File: src/rtl/mem_req_responder.sv
// Serializes icache/dcache requests onto a single-ported backing memory over a
// valid/ready request channel; data op first, then instruction fetch.
module mem_req_responder #(
  parameter int          RESP_TIMEOUT = 255,
  parameter logic [31:0] ERR_DATA     = 32'hDEADBEEF
) (
  input  logic        clk,
  input  logic        reset,
  input  logic [31:0] icache_addr,
  input  logic        icache_re,
  output logic [31:0] icache_dout,
  input  logic [31:0] dcache_addr,
  input  logic        dcache_re,
  input  logic [3:0]  dcache_we,
  input  logic [31:0] dcache_din,
  output logic [31:0] dcache_dout,
  output logic        stall,
  output logic        mem_req_valid,
  input  logic        mem_req_ready,
  output logic        mem_req_rnw,
  output logic [31:0] mem_req_addr,
  output logic [31:0] mem_req_data,
  output logic [3:0]  mem_req_mask,
  input  logic        mem_resp_valid,
  input  logic [31:0] mem_resp_data,
  output logic        mem_err
);

  typedef enum logic [2:0] {IDLE, D_REQ, D_WAIT, I_REQ, I_WAIT} state_t;

  localparam bit          TO_EN   = (RESP_TIMEOUT != 0);
  localparam logic [15:0] TO_LAST = 16'(RESP_TIMEOUT - 1);

  state_t      r_state;
  state_t      w_state_next;
  logic        r_stall;
  logic        r_req_valid;
  logic        r_req_rnw;
  logic [31:0] r_req_addr;
  logic [31:0] r_req_data;
  logic [3:0]  r_req_mask;
  logic        r_i_pend;
  logic [29:0] r_i_addr;
  logic [15:0] r_wd_cnt;
  logic [31:0] r_idout;
  logic [31:0] r_ddout;
  logic        r_err;

  logic        w_d_op;
  logic        w_capture;
  logic        w_hs;
  logic        w_in_wait;
  logic        w_timeout;
  logic        w_done;
  logic [31:0] w_rdata;
  logic [29:0] w_i_word;
  logic        w_unused_addr_bits;

  assign w_d_op    = dcache_re | (|dcache_we);
  assign w_capture = (r_state == IDLE) & (icache_re | w_d_op);
  assign w_hs      = r_req_valid & mem_req_ready;
  assign w_in_wait = (r_state == D_WAIT) | (r_state == I_WAIT);
  assign w_timeout = TO_EN & (r_wd_cnt == TO_LAST) & ~mem_resp_valid;
  assign w_done    = mem_resp_valid | w_timeout;
  assign w_rdata   = mem_resp_valid ? mem_resp_data : ERR_DATA;
  // Fetch straight from the port when no data op went first.
  assign w_i_word  = (r_state == IDLE) ? icache_addr[31:2] : r_i_addr;
  assign w_unused_addr_bits = ^{icache_addr[1:0], dcache_addr[1:0]};

  always_comb begin
    w_state_next = r_state;
    case (r_state)
      IDLE:    if (w_capture) w_state_next = w_d_op ? D_REQ : I_REQ;
      D_REQ:   if (w_hs) w_state_next = r_req_rnw ? D_WAIT : (r_i_pend ? I_REQ : IDLE);
      I_REQ:   if (w_hs) w_state_next = I_WAIT;
      D_WAIT:  if (w_done) w_state_next = r_i_pend ? I_REQ : IDLE;
      I_WAIT:  if (w_done) w_state_next = IDLE;
      default: w_state_next = IDLE;
    endcase
  end

  always_ff @(posedge clk) begin
    if (reset) begin
      r_state     <= IDLE;
      r_stall     <= 1'b0;
      r_req_valid <= 1'b0;
      r_req_rnw   <= 1'b0;
      r_req_addr  <= '0;
      r_req_data  <= '0;
      r_req_mask  <= '0;
      r_i_pend    <= 1'b0;
      r_i_addr    <= '0;
      r_wd_cnt    <= '0;
      r_idout     <= '0;
      r_ddout     <= '0;
      r_err       <= 1'b0;
    end else begin
      r_state     <= w_state_next;
      r_stall     <= (w_state_next != IDLE);
      r_req_valid <= (w_state_next == D_REQ) | (w_state_next == I_REQ);
      if (w_capture) begin
        r_i_pend <= icache_re;
        r_i_addr <= icache_addr[31:2];
      end
      // Payload loads only when a REQ state is entered, so it is frozen until handshake.
      if (w_capture && w_d_op) begin
        r_req_rnw  <= ~(|dcache_we);
        r_req_addr <= {dcache_addr[31:2], 2'b00};
        r_req_mask <= dcache_we;
        r_req_data <= dcache_din;
      end else if ((w_state_next == I_REQ) && (r_state != I_REQ)) begin
        r_req_rnw  <= 1'b1;
        r_req_addr <= {w_i_word, 2'b00};
        r_req_mask <= 4'b0000;
      end
      r_wd_cnt <= w_in_wait ? r_wd_cnt + 16'd1 : 16'd0;
      if ((r_state == D_WAIT) && w_done) r_ddout <= w_rdata;
      if ((r_state == I_WAIT) && w_done) r_idout <= w_rdata;
      if (w_in_wait && w_timeout) r_err <= 1'b1;
    end
  end

  assign stall         = r_stall;
  assign mem_req_valid = r_req_valid;
  assign mem_req_rnw   = r_req_rnw;
  assign mem_req_addr  = r_req_addr;
  assign mem_req_data  = r_req_data;
  assign mem_req_mask  = r_req_mask;
  assign icache_dout   = r_idout;
  assign dcache_dout   = r_ddout;
  assign mem_err       = r_err;

endmodule
File: config.mk
export PLATFORM = asap7
export DESIGN_NAME = mem_req_responder
export DESIGN_NICKNAME = d
export VERILOG_FILES = /design/src/rtl/mem_req_responder.sv
export SDC_FILE = /design/constraint.sdc
export NUM_CORES = 1
export LEC_CHECK = 0
export ABC_AREA = 1
export BUFFER_PORTS_ARGS = -buffer_cell BUFx4_ASAP7_75t_R
export CORE_MARGIN = 0.75
export CORE_UTILIZATION = 55
export CORNER = WC
export CTS_CLUSTER_DIAMETER = 20
export DETAILED_ROUTE_END_ITERATION = 10
export PLACE_DENSITY_LB_ADDON = 0.12
export SYNTH_ARGS = -nofsm -noshare
export SYNTH_HDL_FRONTEND = slang
export SYNTH_SLANG_ARGS = --single-unit
File: constraint.sdc
# times in ps, capacitances in fF
create_clock -name clk -period 950 [get_ports clk]
set_clock_uncertainty 20 [all_clocks]
set_input_delay 190 -clock clk [delete_from_list [all_inputs] [get_ports clk]]
set_output_delay 190 -clock clk [all_outputs]
set_load 0.5 [all_outputs]
==> Word-level counts from Yosys, hierarchy flattened <==
Index checks and enable logic that the tools add are counted.
{ "op_classes": {"n_addsub": 1, "multipliers": 0, "div_mod_pow": 0, "n_lt_le_gt_ge": 0, "n_eq_ne": 8, "shift": 0, "muxes": 17, "bitwise": 11, "reduce_logical": 10} }
{ "ops": {"columns": ["operator", "count"], "rows": [
  ["$mux 32", 3],
  ["$mux 30", 1],
  ["$mux 3", 6],
  ["$add 16x1->16 const B", 1],
  ["$eq 16x8->1 const B", 1],
  ["$pmux 3 s5", 1],
  ["$eq 3x2->1 const B", 3],
  ["$mux 4", 2],
  ["$eq 3x1->1 const B", 2],
  ["$logic_and 1x1->1", 5],
  ["$or 1x1->1", 5],
  ["$mux 2", 2],
  ["$reduce_or 4->1", 1],
  ["$and 1x1->1", 3],
  ["$eq 3x3->1 const B", 1],
  ["$logic_not 3->1", 1],
  ["$ne 3x2->1 const B", 1],
  ["$not 1->1", 3],
  ["$reduce_bool 3->1", 1],
  ["$mux 1", 2],
  ["$reduce_bool 2->1", 1],
  ["$reduce_or 2->1", 1]
]} }
{ "totals": {"regBits": 184, "latchBits": 0, "ram_bits": 0, "mem_bits_ro": 0, "input_bits": 138, "out_inout_bits": 136, "mem_count": 0} }

==> Logic depth before layout (Yosys ltp) <==
Gate-level depths: netlist of the first run.
{ "depth": {"depth_word": 10, "ltp_mapped": 12, "depth_no_buf": 11} }

==> Worst setup path before layout of the first run <==
No wires, ideal clock.
{ "synth_timing": {"path_type": "input to register", "startpoint": "input dcache_we[0]", "endpoint": "register r_req_addr[10], in the netlist mem_req_addr[10]", "arrival_time_ps": 521.5, "setup_slack_ps": 378.5, "path_stages": 10, "cell_sequence": "NOR2x1 > NAND3x1 > NAND2x1 > AND2x4 > NAND2x1 > AOI21x1 > OAI21x1 > BUFx2 > OAI21x1 > NOR2x2"} }
{ "synth_between": {"elab_chain_len": 9} }
{ "synth_rtl": {"columns": ["element", "line_no", "source"], "rows": [
  ["from (decl)", "14", "input logic [3:0] dcache_we,"],
  ["$reduce_or 4->1 (*)", "59", "assign w_d_op = dcache_re | (|dcache_we);"],
  ["$or 1x1->1 (*)", "59", null],
  ["$or 1x1->1", "60", "assign w_capture = (r_state == IDLE) & (icache_re | w_d_op);"],
  ["$and 1x1->1", "60", null],
  ["$mux 3", "73", "IDLE: if (w_capture) w_state_next = w_d_op ? D_REQ : I_REQ;"],
  ["$pmux 3 s5", "72", "case (r_state)"],
  ["$eq 3x2->1", "111", "end else if ((w_state_next == I_REQ) && (r_state != I_REQ)) begin"],
  ["$logic_and 1x1->1", "111", null],
  ["$reduce_bool 2->1 (no line)", null, null],
  ["to (signal assigned)", "108", "r_req_addr <= {dcache_addr[31:2], 2'b00};"],
  ["to (signal assigned)", "113", "r_req_addr <= {w_i_word, 2'b00};"],
  ["to (decl)", "39", "logic [31:0] r_req_addr;"]
]} }
Every way passes the cells marked *; elsewhere a longest branch is shown, timed or not.
A chain may end at the register's enable or synchronous reset.

==> Worst setup path after layout of the first run <==
{ "layout_timing": {"startpoint": "register r_state[0]", "endpoint": "register r_req_addr[30], in the netlist mem_req_addr[30]"} }
{ "layout_between": {"elab_chain_len": 7} }
{ "layout_rtl": {"columns": ["element", "line_no", "source"], "rows": [
  ["from (decl)", "34", "state_t r_state;"],
  ["from (signal assigned)", "98", "r_state <= w_state_next;"],
  ["$logic_not 3->1", "60, 67, 72", null],
  ["$and 1x1->1", "60", null],
  ["$mux 3", "73", null],
  ["$pmux 3 s5", "72", null],
  ["$eq 3x2->1", "111", null],
  ["$logic_and 1x1->1", "111", null],
  ["$reduce_bool 2->1 (no line)", null, null]
]} }
Parallel ways exist; a longest one is shown, timed or not. The select of a mux whose other input is x is not followed.

==> results of run 1 <==
-- layout by cell type (no fill, tap or decap), types with 2 or more instances in the layout --
| cell type | netlist | routed |
|---|---|---|
| AND3x1 | 63 | 63 |
| AOI21x1 | 15 | 15 |
| DFFHQNx1 | 183 | 183 |
| CKINVDCx6p67 | 0 | 3 |
| OA211x2 | 79 | 79 |
| OAI21x1 | 38 | 38 |
| NAND2x2 | 2 | 2 |
| NOR2x1 | 108 | 108 |
| INVx1 | 164 | 161 |
| NOR2x2 | 27 | 27 |
| NAND2x1 | 70 | 70 |
| AND2x2 | 10 | 10 |
| AO32x1 | 2 | 2 |
| BUFx2 | 150 | 7 |
| CKINVDCx8 | 0 | 3 |
| BUFx10 | 0 | 17 |
| BUFx4 | 0 | 268 |
| BUFx3 | 2 | 3 |
| INVx2 | 3 | 5 |
| CKINVDCx5p33 | 0 | 2 |
| TIELOx1 | 1 | 2 |
| BUFx5 | 0 | 4 |
| OA21x2 | 81 | 81 |
| OR3x1 | 49 | 49 |
| AO21x1 | 66 | 66 |
| INVx3 | 0 | 2 |
-- power by group --
part           switching (W)  internal (W)
sequential        0.00000539      0.000196
clock              0.0000787     0.0000792
combinational      0.0000473     0.0000522
-- layer usage --
metal | routed length (um) | GRT usage (%) | up-vias
M5 | 132 | 3.38 | 0
M2 | 1030 | 26.2 | 4841
M6 | 0 | 0 | 0
M3 | 1200 | 20.2 | 542
M4 | 328 | 4.85 | 161
M7 | 0 | 0 | -
M1 | - | - | 3838
-- cells by family after synthesis --
family / count (synthesis) / synth area share [%]
flops: 183 / 40.0
buf+inv: 323 / 14.3
simple gates: 334 / 23.3
compound gates: 283 / 22.5
other cells: 1 / 0.0328
-- synth_stat cells (15+ instances only) --
| library cell | instances |
|---|---|
| OAI21x1 | 38 |
| OA21x2 | 81 |
| OA211x2 | 79 |
| BUFx2 | 150 |
| DFFHQNx1 | 183 |
| OR3x1 | 49 |
| NOR2x1 | 108 |
| AOI21x1 | 15 |
| AO21x1 | 66 |
| AND3x1 | 63 |
| INVx1 | 164 |
| NOR2x2 | 27 |
| NAND2x1 | 70 |
-- tightest hold or removal path: cells and delay by family (launching register included) --
kind | cells | cell delay (ps)
AOI/OAI and AO/OA | 1 | 29
buffers and inverters | 1 | 15
DFF | 1 | 73
-- registers in the layout (all words and copies together), names as in the netlist --
name and count:
r_i_pend 1, stall 1, mem_err 1, dcache_dout 32
r_wd_cnt 16, mem_req_rnw 1, mem_req_addr 30, r_state 3
r_i_addr 30, mem_req_mask 4, icache_dout 32, mem_req_data 32
-- worst paths after layout --
check | startpoint | end | slack [ps] | cells past startpoint
setup / recovery | r_state[0] | mem_req_addr[30] | 245 | 10
hold / removal | mem_err | mem_err | 75 | 2
setup reg to reg | r_state[0] | mem_req_addr[30] | 245 | 10
hold reg to reg | mem_err | mem_err | 75 | 2
-- layout make-up --
type	count	area share, %
clock inverters	13	2.26
clock buffers	19	2.48
flip-flops and latches	183	33.0
repair buffers	282	17.7
tie cells	2	0.0541
inverters	167	4.59
multi-input cells	617	37.8
well taps	114	2.06
-- stage by stage --
| stage | area, um^2 | cells | setup slack (ps) | hold slack, ps | total power (W) |
|---|---|---|---|---|---|
| final | 162 | 1397 | 245 | 75.5 | 0.000461 |
| after global routing | 162 | 1397 | 216 | 77.9 | 0.000475 |
| after CTS | 162 | 1397 | 245 | 75.4 | 0.000464 |
| after detailed placement | 154 | 1365 | 170 | 74.7 | 0.000310 |
| after global placement | 154 | 1365 | 175 | 73.5 | 0.000310 |
| after floorplan | 134 | 1125 | 379 | 67.4 | 0.000282 |
==> summary.md, run 1 <==
| Metric | Value |
|---|---|
| Vias in the first global route | 8705 |
| Leakage | 2230 nW |
| Post-synthesis sequential area ratio | 40.0% |
| Vias | 9382 |
| Delay-heaviest family, CP | simple AND/OR/NAND/NOR gates |
| Peak supply drop | 1.77 mV |
| Fillers | 1313 |
| Remaining DRCs | 0 |
| DR WL/cell | 1.93 um |
| Most used cell, CP | NOR2x2 |
| Share of cells above drive strength 1 | 40.5% |
| CP Capture Type | flop |
| CP required | 1032 ps |
| Async S/R FF share, synth | 0% |
| All-Layer GR Usage | 11.1% |
| Syn avg cell area | 0.119 um^2 |
| DRT Wirelength | 2690 um |
| CTS buffer count | 17 |
| Clk root buf | BUFx4 |
| Syn-to-layout area delta | 21.0% |
| Final Hold Viols | 0 |
| Final setup violation count | 0 |
| Die height | 17.1 um |
| CTS clk-pin slew, worst paths | 28 ps |
| Mapped Area | 134 um^2 |
| Max Clk Rate | 1420 MHz |
| Post-CTS setup buffer count | 0 |
| Slew @ Worst Pin | 258 ps |
| # clock sinks | 183 |
| Nets | 1408 |
| Die width | 17.1 um |
| Rel. slew slack | 19.4% |
| Max_cap viols | 0 |
| GPL Wtd Cong | 0.544 |
| Synth area leader | DFFHQNx1 |
| DRT antenna net count | 0 |
| Synth cell types | 27 |
| Synthesis-stage register bit count | 183 |
| Buf/Inv on CP | 2 |
| Unrepaired setup endpoints after global routing | false |
| Pwr/cell area | 2860 mW/mm^2 |
| Starting DRC count in detailed routing | 238 |
| CTS Buffer Depth | 2 |
| IO Pins | 274 |
| CTS tree | done |
| H-tree depth | 4 |
| Max incr delay on CP | 126 ps |
| YS warnings | 1 |
| Multi-input logic area | 61.1 um^2 |
| Slew Limit Fails | 0 |
| Post-DP HPWL | 1880 um |
| HP Class | reg2reg |
| Initial Util | 55.8% |
| Fin crit share | 74.2% |
| PortBufs | 267 |
| Area fraction of the dominant cell type after synthesis | 40.0% |
| Setup Crit Path Kind | reg2reg |
| Core area | 239 um^2 |
| Synth area leaders | DFFHQNx1 40%, BUFx2 8.2%, NOR2x1 7.1% |
| Pin count of the biggest net entering global routing | 67 |
| CTS hold repair buffers | 0 |
| Status | completed |
| Total gr overflow | 0 |
| Clock latency at the later pin of the worst-skew pair | 129 ps |
| Storage element area | 53.4 um^2 |
| Critical path fanouts, max | 66 |
| Critical path's slowest cell | DFFHQNx1 |
| Row count | 57 |
| Antenna Cells | 0 |
| WP data arrival | 787 ps |
| Min cycle time layout | 705 ps |
| Mapped Cells | 1124 |
| First-pass GRT wire length | 4180 um |
| Setup TNS | 0 ps |
| Pre-antenna DRT Iters | 5 |
| Final Util | 67.5% |
| Via/cell ratio | 6.72 |
| Die area | 292 um^2 |
| Critical Path, Cell by Cell | NAND2x2, NOR2x2, NAND2x1, BUFx5, AND3x1, OAI21x1, AOI21x1, BUFx3, NOR2x1, NOR2x2 |
| Startpoint type of the worst setup path | flop |
| Synth Flop Type | DFFHQNx1 |
| Post-CTS sizing | 0 |
No activity file was read; power rests on OpenSTA's default activity.
==> run 2, diff against run 1 <==
--- a/config.mk
+++ b/config.mk
@@ -8,7 +8,7 @@
 export ABC_AREA = 1
 export BUFFER_PORTS_ARGS = -buffer_cell BUFx4_ASAP7_75t_R
 export CORE_MARGIN = 0.75
-export CORE_UTILIZATION = 55
+export CORE_UTILIZATION = 49
 export CORNER = WC
 export CTS_CLUSTER_DIAMETER = 20
 export DETAILED_ROUTE_END_ITERATION = 10
==> constraint.sdc (replaced) <==
# times in ps, capacitances in fF
create_clock -name clk -period 580 [get_ports clk]
set_clock_uncertainty 20 [all_clocks]
set_input_delay 116 -clock clk [delete_from_list [all_inputs] [get_ports clk]]
set_output_delay 116 -clock clk [all_outputs]
set_load 0.5 [all_outputs]
==> run 2 against run 1 <==
Compared with the run above:
- global-route usage fell by 1.0 points
- die area grew 11%
- register-to-register slack lost 220 ps
- via count is 0.45% higher
- clock-buffer cell count up 1
- combinational power up 63%
- total power up 66%
- routed wire length increased by 1.1%
- hold slack got worse by 63 ps
==> summary.md, run 2 (synthesized netlist as in run 1, its figures left out) <==
| Metric | Value |
|---|---|
| DRT Wirelength | 2720 um (+1.1%) |
| Critical path's slowest cell | DFFHQNx1 |
| CTS hold repair buffers | 0 (unchanged) |
| Peak supply drop | 2.32 mV (+31%) |
| Fillers | 1465 (+12%) |
| Most frequent cells in the layout | 268 x BUFx4, 183 x DFFHQNx1, 161 x INVx1 |
| RR Startpoint | r_state[0] |
| Total gr overflow | 0 (unchanged) |
| Antenna Cells | 0 (unchanged) |
| First-pass GRT wire length | 4250 um (+1.7%) |
| Slew Limit Fails | 0 (unchanged) |
| Max incr delay on CP | 127 ps (about the same) |
| Unrepaired setup endpoints after global routing | false |
| WP data arrival | 651 ps (-136 ps) |
| Worst r2r dst | mem_req_addr[6] |
| R2R Setup Slk | 25 ps (-220 ps) |
| Max_cap viols | 0 (unchanged) |
| Pre-CTS setup slack | 2.76 ps (-168 ps) |
| Via/cell ratio | 6.67 (-0.62%) |
| Leakage | 2250 nW (+1.2%) |
| PortBufs | 267 (unchanged) |
| Clk root buf | BUFx4 |
| Worst reg-to-reg path cell count | 8 (-2) |
| CTS clk-pin slew, worst paths | 29 ps (about the same) |
| Total power | 0.000768 W (+66%) |
| H-tree depth | 4 (unchanged) |
| CP required | 676 ps (-356 ps) |
| Min cycle time layout | 555 ps (-150 ps) |
| Buf/Inv on CP | 2 (unchanged) |
| CP Capture Type | flop |
| DR WL/cell | 1.93 um (about the same) |
| Multi-input logic area | 61.1 um^2 (unchanged) |
| Pwr/cell area | 4720 mW/mm^2 (+65%) |
| CTS Buffer Depth | 2 (unchanged) |
| Core area | 267 um^2 (+11%) |
| Hold Slack | 12.0 ps (-63.5 ps) |
| Vias in the first global route | 8800 (+1.1%) |
| Final Hold Viols | 0 (unchanged) |
| Starting DRC count in detailed routing | 210 (-12%) |
| Pre-antenna DRT Iters | 4 (-1) |
| DRT antenna net count | 0 (unchanged) |
| Setup TNS | 0 ps (unchanged) |
| Nets | 1417 (+0.64%) |
| Fin crit share | 95.7% (+22 points) |
| All-Layer GR Usage | 10.1% (-1.0 points) |
| Row count | 60 (+5.3%) |
| # clock sinks | 183 (unchanged) |
| Commonest non-fill, non-tap cell in the layout | BUFx4 |
| CTS buffer count | 17 (unchanged) |
| Share of cells above drive strength 1 | 40.9% (+0.41 points) |
| Initial Util | 50.1% (-5.7 points) |
| Syn-to-layout area delta | 21.9% |
| Post-DP HPWL | 1930 um (+2.7%) |
| Post-CTS setup buffer count | 0 (unchanged) |
| Pin count of the biggest net entering global routing | 66 (-1.5%) |
| Delay-heaviest family, CP | simple AND/OR/NAND/NOR gates |
| Die area | 324 um^2 (+11%) |
| Max Clk Rate | 1800 MHz (+27%) |
| Storage element area | 53.4 um^2 (unchanged) |
| Startpoint type of the worst setup path | flop |
| HP Class | in2reg |
| GPL Wtd Cong | 0.535 (-1.6%) |
| Worst setup margin | 25.0 ps (-220 ps) |
| Remaining DRCs | 0 (unchanged) |
| Worst path depth | 8 (-2) |
| Rel. slew slack | 43.3% (+24 points) |
| IO Pins | 274 (unchanged) |
| Final Util | 61.0% (-6.5 points) |
| Status | completed |
| Clock latency at the later pin of the worst-skew pair | 127 ps (about the same) |
| Vias | 9424 (+0.45%) |
| Critical path fanouts, max | 30 (-55%) |
| Final setup violation count | 0 (unchanged) |
| Die width | 18.0 um (+5.4%) |
| Critical path launch point | r_state[0] |
| Critical Path, Cell by Cell | NAND2x2, NOR2x2, NAND2x1, BUFx2, OAI21x1, BUFx6f, OAI21x1, NOR2x2 |
| Setup crit end | mem_req_addr[6] |
| Setup Crit Path Kind | reg2reg |
| Slew @ Worst Pin | 182 ps (-76.2 ps) |
| CTS tree | done |
| Die height | 18.0 um (+5.4%) |
| Post-CTS sizing | 0 (unchanged) |
-- run 2: cell count changes in the layout (fill, tap and decap cells not counted), moves of 2 or more --
cell / previous run / this run
CKINVDCx6p67: 3 / 1
BUFx2: 7 / 11
BUFx6f: 1 / 3
INVx3: 2 / 0
BUFx3: 3 / 5
-- run 2: worst reg2reg max path, stage delays in order, from the launching register on --
cell,delay (ps)
DFFHQNx1,127
NAND2x2,51
NOR2x2,34
NAND2x1,48
BUFx2,93
OAI21x1,41
BUFx6f,53
OAI21x1,60
NOR2x2,20
-- run 2: how the worst min path moves through the flow --
stage,startpoint,to,slack [ps],cells past startpoint
after floorplan,mem_req_rnw,mem_req_rnw,67,1
after global placement,mem_err,mem_err,77,2
after detailed placement,mem_err,mem_err,77,2
after CTS,reset,mem_req_mask[3],9,2
after global routing,reset,mem_req_mask[0],5,2
final,reset,mem_req_mask[1],12,2
-- run 2: final cells by class --
class	instances	area share (%)
clock inverters	12	2.06
repair buffers	291	18.1
inverters	167	4.56
clock buffers	20	2.73
well taps	120	2.15
flip-flops and latches	183	32.8
multi-input cells	617	37.5
tie cells	2	0.0537
-- run 2: per-layer routing --
layer / track usage, % / wire (um) / vias up
M1: - / - / 3856
M2: 24.0 / 1110 / 4880
M3: 18.5 / 1200 / 521
M4: 3.44 / 261 / 167
M5: 3.70 / 150 / 0
M6: 0 / 0 / 0
M7: 0 / 0 / -
-- run 2: report_power, final --
group / internal [W] / total [W] / switching, W / leakage [nW]
sequential: 0.000322 / 0.000331 / 0.00000878 / 494
combinational: 0.0000861 / 0.000165 / 0.0000776 / 1640
clock: 0.000142 / 0.000272 / 0.000129 / 123
total: 0.000550 / 0.000768 / 0.000216 / 2250
-- run 2: through the flow --
step | instances | cell area (um^2)
4_1_cts | 1412 | 163
3_5_place_dp | 1380 | 155
5_1_grt | 1412 | 163
2_1_floorplan | 1125 | 134
6_report | 1412 | 163
3_3_place_gp | 1380 | 155
==> run 3, diff against run 2 <==
--- a/config.mk
+++ b/config.mk
@@ -8,7 +8,7 @@
 export ABC_AREA = 1
 export BUFFER_PORTS_ARGS = -buffer_cell BUFx4_ASAP7_75t_R
 export CORE_MARGIN = 0.75
-export CORE_UTILIZATION = 49
+export CORE_UTILIZATION = 55
 export CORNER = WC
 export CTS_CLUSTER_DIAMETER = 20
 export DETAILED_ROUTE_END_ITERATION = 10
==> constraint.sdc (replaced) <==
# times in ps, capacitances in fF
create_clock -name clk -period 680 [get_ports clk]
set_clock_uncertainty 20 [all_clocks]
set_input_delay 136 -clock clk [delete_from_list [all_inputs] [get_ports clk]]
set_output_delay 136 -clock clk [all_outputs]
set_load 0.5 [all_outputs]
==> run 3 against run 2 <==
Compared with the run above:
- combinational power is 15% lower
- critical path depth stayed put
- global-route usage is 0.75 points higher
- sequential share of layout area is 0.11 points higher
- clock power is 19% lower
- routed wire length is 3.3% lower
- via count is 0.70% higher
- setup slack better by 97 ps
- flip-flop and latch count stayed put
- non-clock buffer count is 1 lower
- clock-buffer cell count is 1 lower
- critical endpoint unchanged
==> summary.md, run 3 (synthesized netlist as in run 1, its figures left out) <==
| Metric | Value |
|---|---|
| M3 WL post-DR | 1160 um (-2.8%) |
| Pre-CTS setup slack | 72.3 ps (+69.5 ps) |
| CTS hold repair buffers | 0 (unchanged) |
| Initial Util | 55.8% (+5.7 points) |
| Peak supply drop | 1.83 mV (-21%) |
| Die area | 292 um^2 (-10%) |
| Total power | 0.000642 W (-16%) |
| Switching share of power | 28.4% (+0.36 points) |
| Storage element area | 53.4 um^2 (unchanged) |
| GPL Wtd Cong | 0.535 (about the same) |
| CP required | 774 ps (+98 ps) |
| Setup TNS | 0 ps (unchanged) |
| Max_cap viols | 0 (unchanged) |
| CP Capture Type | flop |
| Remaining DRCs | 0 (unchanged) |
| CTS clk-pin slew, worst paths | 30 ps (about the same) |
| First-pass GRT wire length | 4080 um (-3.9%) |
| Nets | 1416 (-0.071%) |
| Status | completed |
| Post-CTS sizing | 0 (unchanged) |
| Cell Area, Placed | 155 um^2 (-0.29%) |
| # clock sinks | 183 (unchanged) |
| Leakage | 2240 nW (-0.80%) |
| HP Class | in2reg |
| Multi-input logic area | 61.1 um^2 (unchanged) |
| Startpoint type of the worst setup path | flop |
| Slew Limit Fails | 0 (unchanged) |
| CTS tree | done |
| Post-DP HPWL | 1870 um (-3.5%) |
| H-tree depth | 4 (unchanged) |
| Max incr delay on CP | 126 ps (about the same) |
| Fraction of power consumed by sequential logic | 44.0% (+0.9 points) |
| M4 Routed Length | 300 um (+15%) |
| Pre-antenna DRT Iters | 4 (unchanged) |
| Final Hold Viols | 0 (unchanged) |
| Rel. slew slack | 20.3% (-23 points) |
| Pin count of the biggest net entering global routing | 66 (unchanged) |
| Wl on M2 | 1020 um (-7.8%) |
| CTS Buffer Depth | 2 (unchanged) |
| Fin crit share | 82.1% (-14 points) |
| Commonest non-fill, non-tap cell in the layout | BUFx4 |
| Most frequent cells in the layout | 268 x BUFx4, 183 x DFFHQNx1, 161 x INVx1 |
| Clock latency at the later pin of the worst-skew pair | 126 ps (about the same) |
| All-Layer GR Usage | 10.8% (+0.75 points) |
| Buf/Inv on CP | 2 (unchanged) |
| Row count | 57 (-5.0%) |
| Critical path's slowest cell | DFFHQNx1 |
| Critical path fanouts, max | 30 (unchanged) |
| Critical Path, Cell by Cell | NAND2x2, NOR2x2, NAND2x1, BUFx2, OAI21x1, BUFx5, OAI21x1, NOR2x2 |
| Starting DRC count in detailed routing | 244 (+16%) |
| Clk root buf | BUFx4 |
| Gate power share | 21.9% (+0.4 points) |
| Fillers | 1364 (-6.9%) |
| Core area | 239 um^2 (-10%) |
| Final setup violation count | 0 (unchanged) |
| Pwr/cell area | 3960 mW/mm^2 (-16%) |
| Antenna Cells | 0 (unchanged) |
| Syn-to-layout area delta | 21.5% |
| Clock share of power | 34.1% (-1.3 points) |
| Slew @ Worst Pin | 255 ps (+73.4 ps) |
| Die height | 17.1 um (-5.1%) |
| Fin area | 162 um^2 (-0.33%) |
| Delay-heaviest family, CP | buffers and inverters |
| WP data arrival | 652 ps (about the same) |
| Max Clk Rate | 1790 MHz (-0.54%) |
| Min cycle time layout | 558 ps (+3.02 ps) |
| Total gr overflow | 0 (unchanged) |
| Via/cell ratio | 6.75 (+1.2%) |
| Die width | 17.1 um (-5.1%) |
| Vias | 9490 (+0.70%) |
| Share of cells above drive strength 1 | 40.9% (-0.046 points) |
| DR WL/cell | 1.87 um (-2.9%) |
| Post-CTS setup buffer count | 0 (unchanged) |
| Unrepaired setup endpoints after global routing | false |
| Pint | 0.000458 W (-17%) |
| Setup Crit Path Kind | reg2reg |
| DRT Wirelength | 2630 um (-3.3%) |
| Worst setup margin | 122 ps (+97.0 ps) |
| PortBufs | 267 (unchanged) |
| IO Pins | 274 (unchanged) |
| Vias in the first global route | 8570 (-2.6%) |
| DRT antenna net count | 0 (unchanged) |
| CTS buffer count | 17 (unchanged) |
| NetSw | 0.000183 W (-15%) |
-- run 3: power groups by stage --
| stage | combinational [W] | clock, W | sequential (W) |
|---|---|---|---|
| 2_1_floorplan | 0.000103 | 0 | 0.000290 |
| 3_3_place_gp | 0.000140 | 0 | 0.000291 |
| 3_5_place_dp | 0.000141 | 0 | 0.000291 |
| 4_1_cts | 0.000142 | 0.000222 | 0.000283 |
| 5_1_grt | 0.000148 | 0.000230 | 0.000283 |
| 6_report | 0.000141 | 0.000219 | 0.000282 |
-- run 3: area by class of cell --
class | instances | area share, %
clock buffer | 19 | 2.47
timing repair buffer | 290 | 18.0
clock inverter | 13 | 2.28
sequential | 183 | 32.9
inverter | 167 | 4.57
tie | 2 | 0.0539
multi-input combinational | 617 | 37.7
tap | 114 | 2.05
-- run 3: layer usage --
metal	vias up	track usage [%]	share of wire, %
M1	3854	-	-
M2	4902	25.9	39
M7	-	0	0
M5	0	3.42	5.3
M4	166	3.93	11
M3	568	20.0	44
M6	0	0	0
-- run 3: metrics by stage --
step	utilization (%)	cells	hold slack, ps
6_report	67.8	1405	32.9
2_1_floorplan	-	1125	67.4
5_1_grt	67.8	1405	26.3
4_1_cts	67.8	1405	29.8
3_3_place_gp	64.6	1373	74.6
3_5_place_dp	64.6	1373	74.6
-- run 3: worst reg2reg max path, delay by kind of cell, from the launching register on --
kind,cells,stage delay [ps]
AOI/OAI and AO/OA,2,81
buffers and inverters,2,168
DFF,1,126
and+or+nand+nor,4,154
-- run 3: final timing paths --
path | cells past startpoint | endpoint | start | slack (ps)
hold / removal | 2 | mem_req_mask[0] | reset | 33
hold reg to reg | 2 | mem_err | mem_err | 76
setup / recovery | 8 | mem_req_addr[6] | r_state[0] | 122
setup reg to reg | 8 | mem_req_addr[6] | r_state[0] | 122
